==> config.mk <==
export PLATFORM = asap7
export DESIGN_NAME = instr_fetch
export DESIGN_NICKNAME = d
export VERILOG_FILES = /design/src/rtl/fetch_pkg.sv /design/src/rtl/fetch_fifo.sv /design/src/rtl/instr_fetch.sv
export SDC_FILE = /design/constraint.sdc
export NUM_CORES = 1
export LEC_CHECK = 0
export ABC_AREA = 1
export ABC_CLOCK_PERIOD_IN_PS = 2240
export BUFFER_PORTS_ARGS = -buffer_cell BUFx4_ASAP7_75t_R
export CAP_MARGIN = 15
export CORE_MARGIN = 3
export CORE_UTILIZATION = 55
export CORNER = WC
export DETAILED_ROUTE_END_ITERATION = 10
export GPL_ROUTABILITY_DRIVEN = 0
export GPL_TIMING_DRIVEN = 0
export MAX_ROUTING_LAYER = M5
export PLACE_DENSITY = 0.76
export REMOVE_ABC_BUFFERS = 1
export SLEW_MARGIN = 30
export SYNTH_ARGS = -nofsm -noshare
export SYNTH_HDL_FRONTEND = slang
export SYNTH_SLANG_ARGS = --single-unit
export TNS_END_PERCENT = 20
==> constraint.sdc <==
# times in ps, capacitances in fF
create_clock -name clk -period 2240 [get_ports clk]
set_clock_uncertainty 15 [all_clocks]
set_input_delay 448 -clock clk [delete_from_list [all_inputs] [get_ports clk]]
set_output_delay 448 -clock clk [all_outputs]
set_load 5 [all_outputs]
==> src/rtl/fetch_pkg.sv <==
// Shared fetch-side types: next-PC select encoding, fetch FSM states
// and the instruction buffer entry layout.
package fetch_pkg;

  typedef enum logic [1:0] {
    PC_SEQ    = 2'b00,
    PC_BRANCH = 2'b01,
    PC_JALR   = 2'b10
  } pcsrc_e;

  typedef enum logic [1:0] {
    F_IDLE = 2'b00,
    F_WAIT = 2'b01,
    F_DROP = 2'b10
  } fetch_state_e;

  localparam logic [31:0] DEFAULT_RESET_PC = 32'h0000_0000;

  typedef struct packed {
    logic [31:0] instr;
    logic [31:0] pc;
  } fetch_entry_t;

endpackage

==> src/rtl/fetch_fifo.sv <==
// Small instruction buffer holding {instr, pc} pairs in fetch order.
// Power-of-two depth, so the pointers wrap naturally.
module fetch_fifo
  import fetch_pkg::*;
#(
  parameter  int DEPTH = 2,
  localparam int PW    = $clog2(DEPTH),
  localparam int CW    = $clog2(DEPTH + 1)
) (
  input  logic          clk,
  input  logic          rst_n,
  input  logic          push,
  input  logic          pop,
  input  logic          flush,
  input  fetch_entry_t  din,
  output fetch_entry_t  dout,
  output logic          full,
  output logic          empty,
  output logic [CW-1:0] count
);

  fetch_entry_t mem [DEPTH];

  logic [PW-1:0] wr_ptr;
  logic [PW-1:0] rd_ptr;
  logic          do_push;
  logic          do_pop;

  assign full    = (count == CW'(DEPTH));
  assign empty   = (count == '0);
  assign do_push = push & ~full & ~flush;
  assign do_pop  = pop & ~empty & ~flush;
  assign dout    = mem[rd_ptr];

  always_ff @(posedge clk) begin
    if (do_push) begin
      mem[wr_ptr] <= din;
    end
  end

  always_ff @(posedge clk or negedge rst_n) begin
    if (!rst_n) begin
      wr_ptr <= '0;
      rd_ptr <= '0;
      count  <= '0;
    end else if (flush) begin
      wr_ptr <= '0;
      rd_ptr <= '0;
      count  <= '0;
    end else begin
      if (do_push) begin
        wr_ptr <= wr_ptr + PW'(1);
      end
      if (do_pop) begin
        rd_ptr <= rd_ptr + PW'(1);
      end
      unique case ({do_push, do_pop})
        2'b10:   count <= count + CW'(1);
        2'b01:   count <= count - CW'(1);
        default: ;
      endcase
    end
  end

endmodule

==> src/rtl/instr_fetch.sv <==
// Instruction fetch: one-outstanding memory requester feeding a small
// buffer, with redirect handling for taken branches, JAL and JALR.
module instr_fetch
  import fetch_pkg::*;
#(
  parameter logic [31:0] RESET_PC = DEFAULT_RESET_PC,
  parameter int          DEPTH    = 2
) (
  input  logic        clk,
  input  logic        nReset,
  output logic        IMemReq,
  output logic [31:0] IMemAddr,
  input  logic        IMemGnt,
  input  logic        IMemRValid,
  input  logic [31:0] IMemRData,
  output logic [31:0] Instr,
  output logic [31:0] PC,
  output logic [31:0] PCPlus4,
  output logic        InstrValid,
  input  logic        InstrReady,
  input  logic [1:0]  PCSrc,
  input  logic [31:0] ImmExt,
  input  logic [31:0] ALUResult
);

  localparam int CW = $clog2(DEPTH + 1);

  fetch_state_e state;
  fetch_state_e state_nxt;

  logic [31:0]  fetch_pc;
  logic [31:0]  fetch_pc_nxt;
  logic [31:0]  target;
  logic         redir_sel;
  logic         redirect;
  logic         grant;
  logic         push;
  logic         pop;
  logic         full;
  logic         empty;
  logic [CW-1:0] count;
  logic [CW:0]  occ;
  logic         in_wait;
  fetch_entry_t head;
  fetch_entry_t wr_entry;

  always_comb begin
    redir_sel = 1'b0;
    target    = fetch_pc;
    unique case (1'b1)
      (PCSrc == PC_BRANCH): begin
        redir_sel = 1'b1;
        target    = PC + ImmExt;
      end
      (PCSrc == PC_JALR): begin
        redir_sel = 1'b1;
        target    = ALUResult;
      end
      default: ;
    endcase
    target[1:0] = 2'b00;
  end

  assign redirect = InstrValid & InstrReady & redir_sel;
  assign in_wait  = (state == F_WAIT);

  // A response landing this cycle still occupies a slot; pops are not credited.
  assign occ = {1'b0, count} + (CW+1)'(in_wait);

  assign IMemReq = nReset & ~redirect
                 & ((state == F_IDLE) | (in_wait & IMemRValid))
                 & (occ < (CW+1)'(DEPTH));

  assign IMemAddr = fetch_pc;
  assign grant    = IMemReq & IMemGnt;
  assign push     = in_wait & IMemRValid & ~redirect & ~full;
  assign pop      = InstrValid & InstrReady & ~redirect;

  // The outstanding request always targets the word before fetch_pc.
  assign wr_entry = '{instr: IMemRData, pc: fetch_pc - 32'd4};

  fetch_fifo #(
    .DEPTH (DEPTH)
  ) u_fifo (
    .clk   (clk),
    .rst_n (nReset),
    .push  (push),
    .pop   (pop),
    .flush (redirect),
    .din   (wr_entry),
    .dout  (head),
    .full  (full),
    .empty (empty),
    .count (count)
  );

  assign InstrValid = ~empty;
  assign Instr      = empty ? '0 : head.instr;
  assign PC         = empty ? '0 : head.pc;
  assign PCPlus4    = PC + 32'd4;

  always_comb begin
    state_nxt = state;
    unique case (state)
      F_IDLE: begin
        if (grant) state_nxt = F_WAIT;
      end
      F_WAIT: begin
        if (redirect) begin
          state_nxt = IMemRValid ? F_IDLE : F_DROP;
        end else if (IMemRValid && !grant) begin
          state_nxt = F_IDLE;
        end
      end
      F_DROP: begin
        if (IMemRValid) state_nxt = F_IDLE;
      end
      default: state_nxt = F_IDLE;
    endcase
  end

  always_comb begin
    fetch_pc_nxt = fetch_pc;
    if (redirect) begin
      fetch_pc_nxt = target;
    end else if (grant) begin
      fetch_pc_nxt = fetch_pc + 32'd4;
    end
  end

  always_ff @(posedge clk or negedge nReset) begin
    if (!nReset) begin
      state    <= F_IDLE;
      fetch_pc <= RESET_PC;
    end else begin
      state    <= state_nxt;
      fetch_pc <= fetch_pc_nxt;
    end
  end

endmodule

==> asap7_excerpts/config.mk <==
# Excerpt of asap7/config.mk
# A value set with ?= is a default, which the design's own settings replace.
export DONT_USE_CELLS          = *x1p*_ASAP7* *xp*_ASAP7*
export DONT_USE_CELLS          += SDF* ICG*
export IO_PLACER_H             ?= M4
export IO_PLACER_V             ?= M5
export PLACE_DENSITY ?= 0.60
export MIN_ROUTING_LAYER       ?= M2
export MIN_CLK_ROUTING_LAYER   ?= M4
export MAX_ROUTING_LAYER       ?= M7
==> asap7_excerpts/tech.lef <==
# Excerpt of asap7/lef/asap7_tech_1x_201209.lef
LAYER M1
  TYPE ROUTING ;
  DIRECTION VERTICAL ;
  PITCH 0.036 ;
  WIDTH 0.018 ;
END M1
LAYER M2
  TYPE ROUTING ;
  DIRECTION HORIZONTAL ;
  WIDTH 0.018 ;
  PITCH 0.045 0.036 ;
END M2
LAYER M3
  TYPE ROUTING ;
  DIRECTION VERTICAL ;
  PITCH 0.036 ;
  WIDTH 0.018 ;
END M3
LAYER M4
  TYPE ROUTING ;
  DIRECTION HORIZONTAL ;
  PITCH 0.048 ;
  WIDTH 0.024 ;
END M4
LAYER M5
  TYPE ROUTING ;
  DIRECTION VERTICAL ;
  PITCH 0.048 ;
  WIDTH 0.024 ;
END M5
LAYER M6
  TYPE ROUTING ;
  DIRECTION HORIZONTAL ;
  PITCH 0.064 ;
  WIDTH 0.032 ;
END M6
LAYER M7
  TYPE ROUTING ;
  DIRECTION VERTICAL ;
  PITCH 0.064 ;
  WIDTH 0.032 ;
  TYPE ROUTING ;
  DIRECTION VERTICAL ;
END M7
# Excerpt of asap7/lef/asap7sc7p5t_28_R_1x_220121a.lef
SITE asap7sc7p5t
  CLASS CORE ;
  SIZE 0.054 BY 0.270 ;
END asap7sc7p5t
==> asap7_excerpts/setRC.tcl <==
# Excerpt of asap7/setRC.tcl
# Resistance in kohm and capacitance in fF, per um of wire. Final timing uses extracted values instead.
set_layer_rc -layer M2 -resistance 4.62311E-02 -capacitance 1.84542E-01
set_layer_rc -layer M3 -resistance 3.63251E-02 -capacitance 1.53955E-01
set_layer_rc -layer M4 -resistance 2.03083E-02 -capacitance 1.89434E-01
set_layer_rc -layer M5 -resistance 1.93005E-02 -capacitance 1.71593E-01
set_layer_rc -layer M6 -resistance 1.18619E-02 -capacitance 1.76146E-01
set_layer_rc -layer M7 -resistance 1.25311E-02 -capacitance 1.47030E-01
set_wire_rc -signal -resistance 3.23151E-02 -capacitance 1.73323E-01
set_wire_rc -clock -resistance 5.13971E-02 -capacitance 1.44549E-01
==> asap7_excerpts/cells.lib <==
/* Parts of the Liberty data used for synthesis and timing (excerpt, values as in the source). It
   holds, for a selection of cell families, the type with the most instances after synthesis of the
   first run. It also covers part of the worst setup path after synthesis of the first run. Some of
   that path's arcs have their delay table, with only the index points near the path's slews and
   loads. Further tables are examples, with their first few index points only. Units and nominal
   conditions, the same in each file, are given once. Everything else is left out. */
/* asap7/lib/NLDM/asap7sc7p5t_AO_RVT_SS_nldm_211120.lib.gz */
library (asap7sc7p5t_AO_RVT_SS_nldm_211120) {
  delay_model : table_lookup;
  capacitive_load_unit (1,ff);
  leakage_power_unit : "1pW";
  time_unit : "1ps";
  voltage_unit : "1V";
  nom_temperature : 100;
  nom_voltage : 0.63;
  operating_conditions (PVT_0P63V_100C) {
    process : 1;
    temperature : 100;
    voltage : 0.63;
  }
  cell (AO21x1_ASAP7_75t_R) {
    area : 0.08748;
    leakage_power () {
      value : 1595.57;
    }
    pin (Y) {
      direction : output;
      function : "(A1 * A2) + (B)";
    }
    pin (A1) {
      direction : input;
      capacitance : 0.514506;
    }
    pin (A2) {
      direction : input;
      capacitance : 0.528252;
    }
    pin (B) {
      direction : input;
      capacitance : 0.529141;
    }
  }
}
/* asap7/lib/NLDM/asap7sc7p5t_INVBUF_RVT_SS_nldm_220122.lib.gz */
library (asap7sc7p5t_INVBUF_RVT_SS_nldm_211120) {
  lu_table_template (delay_template_7x7_x1) {
    variable_1 : input_net_transition;
    variable_2 : total_output_net_capacitance;
  }
  cell (BUFx3_ASAP7_75t_R) {
    area : 0.08748;
    pin (Y) {
      direction : output;
      function : "A";
      timing () {
        related_pin : "A";
        timing_sense : positive_unate;
        timing_type : combinational;
        cell_rise (delay_template_7x7_x1) {
          index_1 ("5, 10, 20");
          index_2 ("5.76, 11.52, 23.04");
          values ( \
            "32.0785, 44.7256, 69.5331", \
            "33.8478, 46.5008, 71.3093", \
            "37.5719, 50.2205, 75.0318" \
          );
        }
      }
    }
    pin (A) {
      direction : input;
      capacitance : 0.587707;
    }
  }
  cell (INVx1_ASAP7_75t_R) {
    area : 0.04374;
    leakage_power () {
      value : 707.158;
    }
    pin (Y) {
      direction : output;
      function : "!A";
      timing () {
        related_pin : "A";
        timing_sense : negative_unate;
        timing_type : combinational;
        cell_rise (delay_template_7x7_x1) {
          index_1 ("5, 10, 20, 40");
          index_2 ("1.44, 2.88, 5.76");
          values ( \
            "14.6233, 23.8787, 42.3144", \
            "16.4251, 25.6911, 44.1006", \
            "20.0288, 29.3156, 47.7034", \
            "26.8262, 36.9058, 55.3468" \
          );
        }
      }
    }
    pin (A) {
      direction : input;
      capacitance : 0.578766;
    }
  }
}
/* asap7/lib/NLDM/asap7sc7p5t_SEQ_RVT_SS_nldm_220123.lib */
library (asap7sc7p5t_SEQ_RVT_SS_nldm_220123) {
  power_lut_template (passive_power_template_7x1) {
    variable_1 : input_transition_time;
  }
  cell (DFFHQNx1_ASAP7_75t_R) {
    area : 0.2916;
    leakage_power () {
      value : 3148.24;
    }
    pin (QN) {
      direction : output;
      function : "IQN";
    }
    pin (CLK) {
      direction : input;
      capacitance : 0.446638;
      internal_power () {
        when : "(!D * !QN)";
        fall_power (passive_power_template_7x1) {
          index_1 ("5, 10");
          values ( \
            "0.451302, 0.449199" \
          );
        }
      }
    }
    pin (D) {
      direction : input;
      capacitance : 0.524726;
    }
    ff (IQN,IQNN) {
      clocked_on : "CLK";
      next_state : "!D";
    }
  }
}
/* asap7/lib/NLDM/asap7sc7p5t_SIMPLE_RVT_SS_nldm_211120.lib.gz */
library (asap7sc7p5t_SIMPLE_RVT_SS_nldm_211120) {
  lu_table_template (delay_template_7x7_x1) {
    variable_1 : input_net_transition;
    variable_2 : total_output_net_capacitance;
  }
  power_lut_template (power_template_7x7_x1) {
    variable_1 : input_transition_time;
    variable_2 : total_output_net_capacitance;
  }
  cell (AND2x2_ASAP7_75t_R) {
    area : 0.08748;
    pin (Y) {
      direction : output;
      function : "(A * B)";
      timing () {
        related_pin : "B";
        timing_sense : positive_unate;
        timing_type : combinational;
        cell_fall (delay_template_7x7_x1) {
          index_1 ("10, 20");
          index_2 ("2.88, 5.76, 11.52");
          values ( \
            "34.8366, 42.7967, 57.3146", \
            "38.4094, 46.3877, 60.9097" \
          );
        }
      }
    }
    pin (A) {
      direction : input;
      capacitance : 0.447496;
    }
    pin (B) {
      direction : input;
      capacitance : 0.490388;
    }
  }
  cell (AND3x1_ASAP7_75t_R) {
    area : 0.08748;
    pin (Y) {
      direction : output;
      function : "(A * B * C)";
      timing () {
        related_pin : "B";
        timing_sense : positive_unate;
        timing_type : combinational;
        cell_rise (delay_template_7x7_x1) {
          index_1 ("20, 40");
          index_2 ("0.72, 1.44");
          values ( \
            "37.3614, 43.2361", \
            "42.0792, 47.922" \
          );
        }
      }
    }
    pin (A) {
      direction : input;
      capacitance : 0.548668;
    }
    pin (B) {
      direction : input;
      capacitance : 0.511133;
    }
    pin (C) {
      direction : input;
      capacitance : 0.510343;
    }
  }
  cell (NAND2x1_ASAP7_75t_R) {
    area : 0.08748;
    leakage_power () {
      value : 1019.9;
    }
    pin (Y) {
      direction : output;
      function : "(!A) + (!B)";
    }
    pin (A) {
      direction : input;
      capacitance : 0.924899;
    }
    pin (B) {
      direction : input;
      capacitance : 0.924444;
    }
  }
  cell (NOR2x1_ASAP7_75t_R) {
    area : 0.08748;
    leakage_power () {
      value : 1352.53;
    }
    pin (Y) {
      direction : output;
      function : "(!A * !B)";
      timing () {
        related_pin : "B";
        timing_sense : negative_unate;
        timing_type : combinational;
        cell_fall (delay_template_7x7_x1) {
          index_1 ("20, 40, 80");
          index_2 ("2.88, 5.76, 11.52");
          values ( \
            "26.4083, 40.5106, 68.3756", \
            "33.9297, 48.0459, 75.9674", \
            "46.3748, 63.4005, 91.3216" \
          );
        }
      }
      internal_power () {
        related_pin : "B";
        rise_power (power_template_7x7_x1) {
          index_1 ("5, 10, 20");
          index_2 ("0.72, 1.44, 2.88");
          values ( \
            "0.179063, 0.181669, 0.1831", \
            "0.174262, 0.177388, 0.180003", \
            "0.170389, 0.172932, 0.176836" \
          );
        }
      }
    }
    pin (A) {
      direction : input;
      capacitance : 0.940205;
    }
    pin (B) {
      direction : input;
      capacitance : 0.955654;
    }
  }
  cell (OR2x2_ASAP7_75t_R) {
    area : 0.08748;
    pin (Y) {
      direction : output;
      function : "(A) + (B)";
      timing () {
        related_pin : "B";
        timing_sense : positive_unate;
        timing_type : combinational;
        cell_fall (delay_template_7x7_x1) {
          index_1 ("20, 40, 80");
          index_2 ("1.44, 2.88, 5.76");
          values ( \
            "38.7949, 44.0292, 52.6406", \
            "45.0362, 50.2291, 58.7949", \
            "54.9314, 60.3567, 69.2034" \
          );
        }
      }
    }
    pin (A) {
      direction : input;
      capacitance : 0.473034;
    }
    pin (B) {
      direction : input;
      capacitance : 0.486821;
    }
  }
}
# Use of the excerpt's cells after synthesis of the first run
# synth_cell_usage
cell_type	count	total_area_um2
NOR2x1	185	16.184
AO21x1	177	15.484
NAND2x1	170	14.872
INVx1	142	6.211
DFFHQNx1	124	36.158
AND2x2	84	7.348
AND3x1	27	2.362
OR2x2	13	1.137
BUFx3	9	0.787
other types (39)	587	85.074
all cells	1518	185.618

# Cell delays on the worst setup path before layout of the first run
# Ideal clock, no wire load.
# synth_launch
kind	input -> output
input_arrival_ps	448.0
# synth_arcs
cell_type	pins	edge_in_out	input_transition_ps	fanout	output_load_fF	cell_delay_ps
INVx1	A->Y	fall->rise	0.0	2	1.50	13.2
NOR2x1	B->Y	rise->fall	24.9	9	5.06	38.9
OR2x2	B->Y	fall->fall	57.8	2	1.44	49.5
AND2x2	B->Y	fall->fall	18.8	4	2.98	38.3
INVx1	A->Y	fall->rise	22.8	4	1.97	24.5
AND3x1	B->Y	rise->rise	33.8	1	0.59	39.5
BUFx3	A->Y	rise->rise	18.7	3	6.43	38.6
# synth_path_end
t_arrival_ps	690.4
required_ps	1777.0
path_slack_ps	1086.6

==> results of run 1 <==
==> worst register-to-register path: stages (launching register included) <==
cell and delay [ps]:
DFFASRHQNx1 125, NAND2x2 66, AND2x2 55, AND2x2 80, INVx3 36, BUFx12f 39, BUFx12f 41, BUFx6f 47
AND3x1 41, AND2x4 47, NOR2x1 41, BUFx4f 45, BUFx3 41, INVx2 55, OA211x2 89, AO21x1 34
==> area by class of cell <==
class,instances,area (um^2),share of cell area (%)
multi-input cells,1120,121,55.1
repair buffers,290,31.3,14.2
flip-flops and latches,160,49.8,22.6
tie cells,42,1.84,0.835
clock buffers,23,4.29,1.95
inverters,151,6.94,3.15
clock inverters,9,0.700,0.318
well taps,134,3.91,1.78
==> power breakdown <==
group / switching, mW / leakage (nW) / internal (mW) / total (mW)
registers: 0.0301 / 481 / 0.125 / 0.155
logic: 0.317 / 1920 / 0.237 / 0.555
clock network: 0.0256 / 97.4 / 0.0320 / 0.0578
total: 0.372 / 2500 / 0.394 / 0.769
==> worst min path at each step <==
stage,start,to,slack (ps),cells past startpoint
finish,u_fifo.mem[0][10]$_DFFE_PP_,u_fifo.mem[0][10]$_DFFE_PP_,65,1
global route,u_fifo.mem[0][13]$_DFFE_PP_,u_fifo.mem[0][13]$_DFFE_PP_,68,1
CTS,u_fifo.mem[0][8]$_DFFE_PP_,u_fifo.mem[0][8]$_DFFE_PP_,65,1
detailed placement,u_fifo.mem[0][12]$_DFFE_PP_,u_fifo.mem[0][12]$_DFFE_PP_,65,1
global placement,u_fifo.mem[0][8]$_DFFE_PP_,u_fifo.mem[0][8]$_DFFE_PP_,63,1
floorplan,u_fifo.mem[0][10]$_DFFE_PP_,u_fifo.mem[0][10]$_DFFE_PP_,62,1
==> kinds of logic (layout without fill, tap and decap cells) <==
logic type | count (synthesis) | after routing
adders and majority gates | 7 | 7
AOI/OAI and AO/OA | 457 | 457
buffers and inverters | 236 | 473
other | 2 | 42
xor gates and xnor gates | 97 | 97
and+or+nand+nor | 559 | 559
DFF | 160 | 160
==> flip-flops by register name, indices dropped and copies added (netlist names) <==
signal and cells:
state 2, u_fifo.wr_ptr 1, u_fifo.count 2, u_fifo.mem 124, u_fifo.rd_ptr 1, IMemAddr 30
==> through the flow <==
stage	TNS, ps	instances	worst slack [ps]	utilization [%]
after floorplan	0	1473	115	-
after global placement	-10861	1829	-468	62.3
after detailed placement	0	1897	688	64.9
after CTS	0	1929	689	66.5
after global routing	0	1929	661	66.5
final	0	1929	679	66.5
==> per-layer routing <==
layer	global-route usage [%]	wire length (um)	vias to the layer above	part of all wire, %
M7	-	0	-	0
M3	18.3	2150	764	47
M5	2.74	220	0	4.8
M4	4.05	600	151	13
M6	-	0	0	0
M2	20.1	1640	7319	36
M1	-	-	5383	-
==> cell usage in the layout (no fill, tap or decap), types with 6 or more instances in the layout <==
master and instances:
BUFx4f 13, DFFHQNx1 124, DFFASRHQNx1 36, NAND3x1 15, AND4x1 6, OA21x2 14, OAI21x1 76, AND3x1 27
BUFx6f 17, BUFx10 20, TIELOx1 6, NAND2x2 14, NAND3x2 17, AO21x1 177, OAI22x1 9, INVx1 137
TIEHIx1 36, NOR2x1 185, MAJx2 7, OR2x2 13, INVx3 13, BUFx3 31, AND2x2 84, XNOR2x2 9
XOR2x2 85, AOI21x1 160, BUFx4 224, INVx2 8, NAND2x1 170, NOR2x2 12
==> impl_results.md, run 1 <==
- Outcome: finished, final reports clean
- Hold/Removal Path Class: reg -> reg
- Share of the synthesized area in the top cell type: 19.5%
- Total number of vias: 13600
- Count leader, synth: NOR2x1
- Main combinational cell family by area after synthesis: simple AND/OR/NAND/NOR gates
- Crit-path cells: BUFx4 > INVx1 > NOR2x1 > BUFx6f > BUFx3 > BUFx4f > BUFx3 > OR2x2 > AND2x2 > INVx3 > BUFx12f > BUFx12f > BUFx6f > AND3x1 > BUFx4
- Slowest-stage cell, CP: AND2x2
- Worst vdd ir: 0.000871 V
- Worst slew pin tran: approximately 180 ps
- Core Rows: 67
- CP startpoint kind: input pin
- Via-per-instance ratio: 7.06
- WL/cell: about 2.4 um
- Share of cells above drive strength 1: between 30% and 40%
- Origin of the critical flop-to-flop path: u_fifo.count[1]$_DFFE_PN0P_
- CTS clk-pin slew, worst paths: 23 ps
- Max-Slew Margin vs Limit: between 40% and 50%
- Final Hold Fails: 0
- Most used DFF post-synth: DFFHQNx1
- Clock insertion delay at the later pin of the skew report: 126 ps
- P_leak: roughly 2500 nW
- Yosys cell types: 48
- Crit path DAT: around 1100 ps
- CTS H-tree lvls: 4
- Netlist Area Pre-Place: ~190 um^2
- Core ar.: ~330 um^2
- Post-synth ARST share: between 20 and 25%
- CTS root buf: BUFx4
- Crit path from: PCSrc[1]
- Clock buffer depth: 2
- Post-CTS Setup Bufs: 0
- Grt total ovfl: 0
- Largest net degree at the start of global routing: 38
- P&R area growth vs syn: 18.6%
- Max incr delay on CP: 68 ps
- Fin Hold WS: between 60 and 70 ps
- Crit share post-route: a little over two thirds
- DRT Pass-1 Iters: 4
- CTS tree: built
- Worst Setup EP: IMemReq
- Highest Clock Rate: roughly 640 MHz
- Area share of and/or/nand/nor cells after synthesis: 30.2%
- Crit path kind: in -> out
- Worst R2R Path Depth: 15
- Synthesized flop and latch total: between 150 and 200
- Total Routed Length: 4610 um
- Vias in the first global route: between 10000 and 15000
- Remaining DRCs: 0
- Register area share after synthesis: between 20% and 30%
- Port Buffers: approximately 220
- CP top delay family: buffers and inverters
- Worst Path Buf+Inv: 11
- Post-DP HPWL: 3940 um
- Slew Viols, Final: 0
- Power density cells: approximately 3500 mW/mm^2
- Most frequent cells after synthesis: NOR2x1 (185), AO21x1 (177), NAND2x1 (170)
- Worst path depth: 15
- Die ar.: just under 600 um^2
- Worst EP required: 1777 ps
- Yosys warns: 1
- Placed Area: around 220 um^2
- Tmin final: ~1600 ps
- Area contributors post-synth: DFFHQNx1 (19%), AOI21x1 (10%), NOR2x1 (8.7%), AO21x1 (8.3%), NAND2x1 (8.0%)
- Antenna cell count: 0
- Compound-cell area share of the yosys netlist: a little over a quarter
- First-pass GRT wire length: between 7000 and 8000 um
- Die Ht: ~24 um
- Final setup viols: 0
- Critical path endpoint category: output pin
- Iter 0 DRT Violations: 210
- Ports: between 200 and 250
- Post_cts resized: 0
- Max Cap Viol: 0
- RSZ-0062 raised after global routing: false
- Die X: about 24 um
- XOR/XNOR Fraction of Synth Area: between 8 and 9%
- Final Cell Area: about 220 um^2
- Syn_area_per_cell: 0.122 um^2
- TritonCTS Buffers: 17
- Adder-cell share of the synthesized area: less than 1%
- Fillers: 1816
- Cts hold-fix bufs: 0
- Tot GR Track Use: roughly an eighth
- Synth area leader: DFFHQNx1
- Nets: around 1900
- Initial core utilization: between 50% and 60%
- CTS Sinks: 160
- Reg2reg end: IMemAddr[2]$_DFFE_PN0P_
- Tot Pwr: 0.769 mW
- CP Max Fanout: 20
- Post-Syn Instances: around 1500
- Reg2Reg Setup Slack: 1332 ps
- Post-route antenna net violation count: 0
(Power assumes the default switching activity.)
==> inputs of run 2 (changes only) <==
- ABC_CLOCK_PERIOD_IN_PS: 2240 -> 1310
- CORE_UTILIZATION: 55 -> 53
- PLACE_DENSITY: 0.76 -> 0.77
- clock period: 2240 -> 1310 ps (I/O delays scaled with it)
==> run 2 against run 1 <==
Net effect:
- sequential power is 71% higher
- global-route usage fell by 0.39 points
- clock power up 80%
- final cell count rose by 0.26%
- power up 71%
- non-clock buffer count is 3 higher
- design area is 0.39% higher
- register-to-register slack worse by 1000 ps
- core utilization decreased by 2.1 points
- hold slack got worse by 1.3 ps
- critical path depth increased by 3
- worst setup slack worse by 610 ps
==> impl_results.md, run 2 (same netlist as run 1, synthesis figures left out) <==
- Outcome: finished, final reports clean
- Clock insertion delay at the later pin of the skew report: 127 ps (about the same)
- Iter 0 DRT Violations: 186 (-11%)
- Slowest-stage cell, CP: DFFASRHQNx1
- Critical path endpoint category: output pin
- CP Max Fanout: 37 (+85%)
- P_leak: 2510 nW (+0.55%)
- Die ar.: 611 um^2 (+2.8%)
- Share of cells above drive strength 1: 33.6% (+0.11 points)
- Crit path kind: reg -> out
- Multi-input gate area: 121 um^2 (unchanged)
- CTS root buf: BUFx4
- Max incr delay on CP: 123 ps (+54 ps)
- Crit-path cells: BUFx4f > BUFx3 > INVx6 > BUFx16f > NAND2x1 > INVx1 > NOR2x2 > AND2x4 > AND3x4 > NAND2x2 > NOR2x2 > NAND2x2 > NOR2x2 > NAND3x2 > NOR2x2 > AND2x4 > XOR2x1 > BUFx4
- Tot GR Track Use: 11.7% (-0.39 points)
- Worst vdd ir: 0.00143 V (+64%)
- Die Ht: 24.7 um (+1.4%)
- Origin of the critical flop-to-flop path: u_fifo.count[1]$_DFFE_PN0P_
- Biggest register: u_fifo.mem
- Hold/Removal Path Class: reg -> reg
- CP most frequent cell: NOR2x2
- Max-Slew Margin vs Limit: 47.0% (+2.9 points)
- Worst R2R Path Depth: 17 (+2)
- Place WS: 50.7 ps (-638 ps)
- Nets: 1888 (+0.16%)
- Via-per-instance ratio: 6.98 (-1.1%)
- RSZ-0062 raised after global routing: false
- CP startpoint kind: register
- Crit path DAT: 968 ps (-130 ps)
- Ports: 233 (unchanged)
- Power density cells: 5960 mW/mm^2 (+71%)
- Largest net degree at the start of global routing: 38 (unchanged)
- Final setup viols: 0 (unchanged)
- WL/cell: 2.40 um (+0.33%)
- CTS tree: built
- Initial core utilization: 54.1% (-1.9 points)
- Max reg flops: 124 (unchanged)
- CTS clk-pin slew, worst paths: 24 ps (about the same)
- Hold depth: 1 (unchanged)
- Reg2Reg Setup Slack: 290 ps (-1042 ps)
- Slew Viols, Final: 0 (unchanged)
- Core ar.: 343 um^2 (+3.6%)
- Crit share post-route: roughly 95%
- Final Cell Area: 221 um^2 (+0.39%)
- Highest Clock Rate: around 800 MHz
- Most common cell after layout, fill and taps aside: BUFx4
- Antenna cell count: 0 (unchanged)
- Post_cts resized: 0 (unchanged)
- Total Routed Length: 4640 um (+0.59%)
- Remaining DRCs: 0 (unchanged)
- Max Cap Viol: 0 (unchanged)
- Reg2reg end: IMemAddr[2]$_DFFE_PN0P_
- Vias in the first global route: 12600 (-1.2%)
- Worst EP required: 1033 ps (-744 ps)
- CTS Sinks: 160 (unchanged)
- TritonCTS Buffers: 17 (unchanged)
- P&R area growth vs syn: 19.0%
- Port Buffers: 222 (unchanged)
- DRT Pass-1 Iters: 4 (unchanged)
- First-pass GRT wire length: 7020 um (+0.26%)
- Register area: 49.8 um^2 (unchanged)
- Fillers: 1853 (+2.0%)
- Worst Path Buf+Inv: 6 (-5)
- Cts hold-fix bufs: 0 (unchanged)
- Die X: 24.7 um (+1.4%)
- CTS H-tree lvls: 4 (unchanged)
- Final setup margin: 64.9 ps (-614 ps)
- Worst Setup EP: PCPlus4[31]
- Post-DP HPWL: 3980 um (+1.0%)
- Post-route antenna net violation count: 0 (unchanged)
- Final Hold Fails: 0 (unchanged)
- Clock buffer depth: 2 (unchanged)
- Worst slew pin tran: 170 ps (-9.29 ps)
- Core Util, Final: 64.4% (-2.1 points)
- Post-CTS Setup Bufs: 0 (unchanged)
- Placed Area: 215 um^2 (+0.14%)
- Crit path from: u_fifo.rd_ptr$_DFFE_PN0P_
- Tmin final: between 1000 and 1500 ps
- Total number of vias: 13500 (-0.84%)
- Most frequent cells in the layout: BUFx4 (223), NOR2x1 (185), AO21x1 (177)
- Grt total ovfl: 0 (unchanged)
- Worst path depth: 18 (+3)
- Core Rows: 68 (+1.5%)
- CP top delay family: simple AND/OR/NAND/NOR gates
-- run 2: how the worst min path moves through the flow --
stage,slack [ps],startpoint,endpoint
5_1_grt,66,u_fifo.mem[0][13]$_DFFE_PP_,u_fifo.mem[0][13]$_DFFE_PP_
4_1_cts,65,u_fifo.mem[0][13]$_DFFE_PP_,u_fifo.mem[0][13]$_DFFE_PP_
2_1_floorplan,62,u_fifo.mem[0][10]$_DFFE_PP_,u_fifo.mem[0][10]$_DFFE_PP_
3_3_place_gp,64,u_fifo.mem[0][13]$_DFFE_PP_,u_fifo.mem[0][13]$_DFFE_PP_
6_report,64,u_fifo.mem[0][13]$_DFFE_PP_,u_fifo.mem[0][13]$_DFFE_PP_
3_5_place_dp,64,u_fifo.mem[0][13]$_DFFE_PP_,u_fifo.mem[0][13]$_DFFE_PP_
-- run 2: routing by layer --
metal | part of all wire (%) | global-route usage, % | routed length (um) | vias up
M1 | - | - | - | 5389
M2 | 36 | 19.3 | 1680 | 7256
M3 | 49 | 18.6 | 2260 | 700
M4 | 11 | 3.34 | 520 | 158
M5 | 3.8 | 2.34 | 174 | 0
M6 | 0 | - | 0 | 0
M7 | 0 | - | 0 | -
-- run 2: through the flow --
stage / std cells / TNS [ps] / hold WS [ps] / total power [mW]
after floorplan: 1473 / -29229 / 61.7 / 0.994
after global placement: 1831 / -97314 / 63.6 / 1.21
after detailed placement: 1902 / 0 / 64.5 / 1.22
after CTS: 1934 / 0 / 64.6 / 1.33
after global routing: 1934 / 0 / 65.7 / 1.37
final: 1934 / 0 / 64.0 / 1.32
-- run 2: report_power, final --
group	switching (mW)	total (mW)	internal, mW
sequential	0.0513	0.265	0.213
combinational	0.542	0.948	0.405
clock	0.0454	0.104	0.0588
-- run 2: final cells by class --
type | count | area share, %
Sequential cell | 160 | 22.5
Clock inverter | 9 | 0.469
Tie cell | 42 | 0.832
Multi-Input combinational cell | 1120 | 54.9
Clock buffer | 23 | 2.05
Inverter | 151 | 3.14
Timing Repair Buffer | 293 | 14.3
Tap cell | 136 | 1.80
==> inputs of run 3 (changes only) <==
- ABC_CLOCK_PERIOD_IN_PS: 1310 -> 1120
- clock period: 1310 -> 1120 ps (I/O delays scaled with it)
==> run 3 against run 2 <==
Net effect:
- routed wire length up 0.97%
- design area up 0.75%
- combinational power up 18%
- register-to-register slack worse by 170 ps
- core utilization up 0.48 points
- clock-buffer cell count unchanged
- via count up 0.79%
- global-route usage up 0.10 points
- hold slack better by 0.074 ps
==> impl_results.md, run 3 (same netlist as run 1, synthesis figures left out) <==
- TritonCTS Buffers: 17 (unchanged)
- Crit path from: PCSrc[1]
- Worst slew pin tran: 169 ps (-0.319 ps)
- Outcome: finished, final reports clean
- Port Buffers: 222 (unchanged)
- Worst EP required: 1190 ps (+157 ps)
- Max reg flops: 124 (unchanged)
- Max-Slew Margin vs Limit: 47.1% (+0.10 points)
- Hold_sp: u_fifo.mem[0][13]$_DFFE_PP_
- Die X: 24.7 um (unchanged)
- Placed Area: 215 um^2 (unchanged)
- Initial core utilization: 54.1% (unchanged)
- Origin of the critical flop-to-flop path: u_fifo.count[1]$_DFFE_PN0P_
- Slew Viols, Final: 0 (unchanged)
- Highest Clock Rate: just over 900 MHz
- Final setup viols: 0 (unchanged)
- Share of cells above drive strength 1: 34.4% (+0.84 points)
- Remaining DRCs: 0 (unchanged)
- CTS H-tree lvls: 4 (unchanged)
- Max Cap Viol: 0 (unchanged)
- Fillers: 1845 (-0.43%)
- Die ar.: 611 um^2 (unchanged)
- Tot GR Track Use: 11.8% (+0.10 points)
- Antenna cell count: 0 (unchanged)
- CTS tree: built
- Grt total ovfl: 0 (unchanged)
- Crit path DAT: 1166 ps (+198 ps)
- Vias in the first global route: 12600 (+0.57%)
- WL/cell: 2.40 um (about the same)
- Crit share post-route: a little over nine tenths
- Iter 0 DRT Violations: 212 (+14%)
- Multi-input gate area: 121 um^2 (+0.16%)
- Most common cell after layout, fill and taps aside: BUFx4
- Clock buffer depth: 2 (unchanged)
- Fin Hold WS: 64.1 ps (+0.0742 ps)
- Power density cells: 6980 mW/mm^2 (+17%)
- P&R area growth vs syn: 19.9%
- Core Util, Final: 64.9% (+0.48 points)
- Largest net degree at the start of global routing: 38 (unchanged)
- CP Max Fanout: 18 (-51%)
- Core Rows: 68 (unchanged)
- Hold/Removal Path Class: reg -> reg
- Final Hold Fails: 0 (unchanged)
- Nets: 1905 (+0.90%)
- Worst vdd ir: 0.00167 V (+17%)
- P_leak: 2550 nW (+1.4%)
- Core ar.: 343 um^2 (unchanged)
- Post-DP HPWL: 3980 um (unchanged)
- DRT Pass-1 Iters: 4 (unchanged)
- Clock insertion delay at the later pin of the skew report: 127 ps (about the same)
- Biggest register: u_fifo.mem
- Die Ht: 24.7 um (unchanged)
- CP startpoint kind: input pin
- Ports: 233 (unchanged)
- Most frequent cells in the layout: BUFx4 (223), NOR2x1 (182), AO21x1 (177)
- CTS clk-pin slew, worst paths: 24 ps (about the same)
- Total number of vias: 13600 (+0.79%)
- CTS Sinks: 160 (unchanged)
- Register area: 49.8 um^2 (unchanged)
- RSZ-0062 raised after global routing: false
- Critical path endpoint category: register
- CTS root buf: BUFx4
- First-pass GRT wire length: 7070 um (+0.73%)
- Total Routed Length: 4680 um (+0.97%)
- Via-per-instance ratio: 6.98 (about the same)
- Crit path kind: in -> reg
- Post-route antenna net violation count: 0 (unchanged)
- Tmin final: ~1100 ps
- Cts hold-fix bufs: 0 (unchanged)
- Final Cell Area: 223 um^2 (+0.75%)
- Tot Pwr: 1.55 mW (+18%)
run 3: cell count changes in the layout (fill, tap and decap cells not counted):
| cell | previous run | this run |
|---|---|---|
| AND3x1 | 27 | 26 |
| AND3x2 | 0 | 1 |
| BUFx2 | 1 | 13 |
| BUFx3 | 37 | 40 |
| BUFx4f | 13 | 12 |
| BUFx6f | 12 | 13 |
| BUFx8 | 0 | 1 |
| INVx2 | 8 | 7 |
| INVx3 | 9 | 10 |
| INVx4 | 0 | 1 |
| INVx6 | 2 | 1 |
| INVx8 | 0 | 1 |
| NOR2x1 | 185 | 182 |
| NOR2x2 | 12 | 15 |
run 3: path summary, 6_finish.rpt:
kind	end	slack (ps)	depth (start not counted)
max reg2reg	IMemAddr[2]$_DFFE_PN0P_	117	17
min in group asynchronous	state[0]$_DFFE_PN0P_	106	1
min reg2reg	u_fifo.mem[0][13]$_DFFE_PP_	64	1
max in group asynchronous	IMemAddr[22]$_DFFE_PN0P_	925	1
min	u_fifo.mem[0][13]$_DFFE_PP_	64	1
max	IMemAddr[2]$_DFFE_PN0P_	24	21
run 3: final cells by class:
cell class,count,area share [%]
Multi-Input combinational cell,1120,54.6
Sequential cell,160,22.4
Timing Repair Buffer,309,14.8
Inverter,151,3.14
Clock buffer,23,2.03
Tap cell,136,1.78
Tie cell,42,0.825
Clock inverter,9,0.465
Timing Repair inverter,1,0.0393
run 3: critical path: stages:
cell,delay (ps)
BUFx4,37
INVx1,16
NOR2x1,37
BUFx4f,50
BUFx4f,39
BUFx3,42
OR2x2,43
AND2x2,68
INVx3,33
BUFx12f,39
BUFx12,44
BUFx6f,42
AND3x1,52
AND2x4,52
NOR2x1,50
BUFx3,56
BUFx4f,39
BUFx6f,33
INVx3,43
OA211x2,55
AO21x1,24
run 3: stage by stage:
stage / instances / setup TNS (ps) / setup WS, ps
floorplan: 1473 / -52466 / -781
global placement: 1831 / -131464 / -1374
detailed placement: 1902 / -854 / -101
CTS: 1941 / 0 / 0.474
global route: 1951 / 0 / 5.93
finish: 1951 / 0 / 23.9
run 3: timing repair:
| action | 4_1_cts | 5_1_grt |
|---|---|---|
| gates resized for setup | 4 | 5 |
| cloned | 2 | 0 |
| setup buffers | 5 | 12 |
| pin swaps | 2 | 4 |
| endpoints found under the setup margin | 18 | 14 |
run 3: power breakdown:
group | internal, mW | total [mW] | switching, mW
logic | 0.480 | 1.12 | 0.639
registers | 0.250 | 0.309 | 0.0591
clock network | 0.0687 | 0.122 | 0.0534
total | 0.798 | 1.55 | 0.752
run 3: layer usage:
metal	wire length [um]	GRT usage, %	up-vias
M1	-	-	5422
M2	1680	19.3	7311
M3	2290	18.9	712
M4	537	3.28	164
M5	175	2.37	0
M6	0	-	0
M7	0	-	-
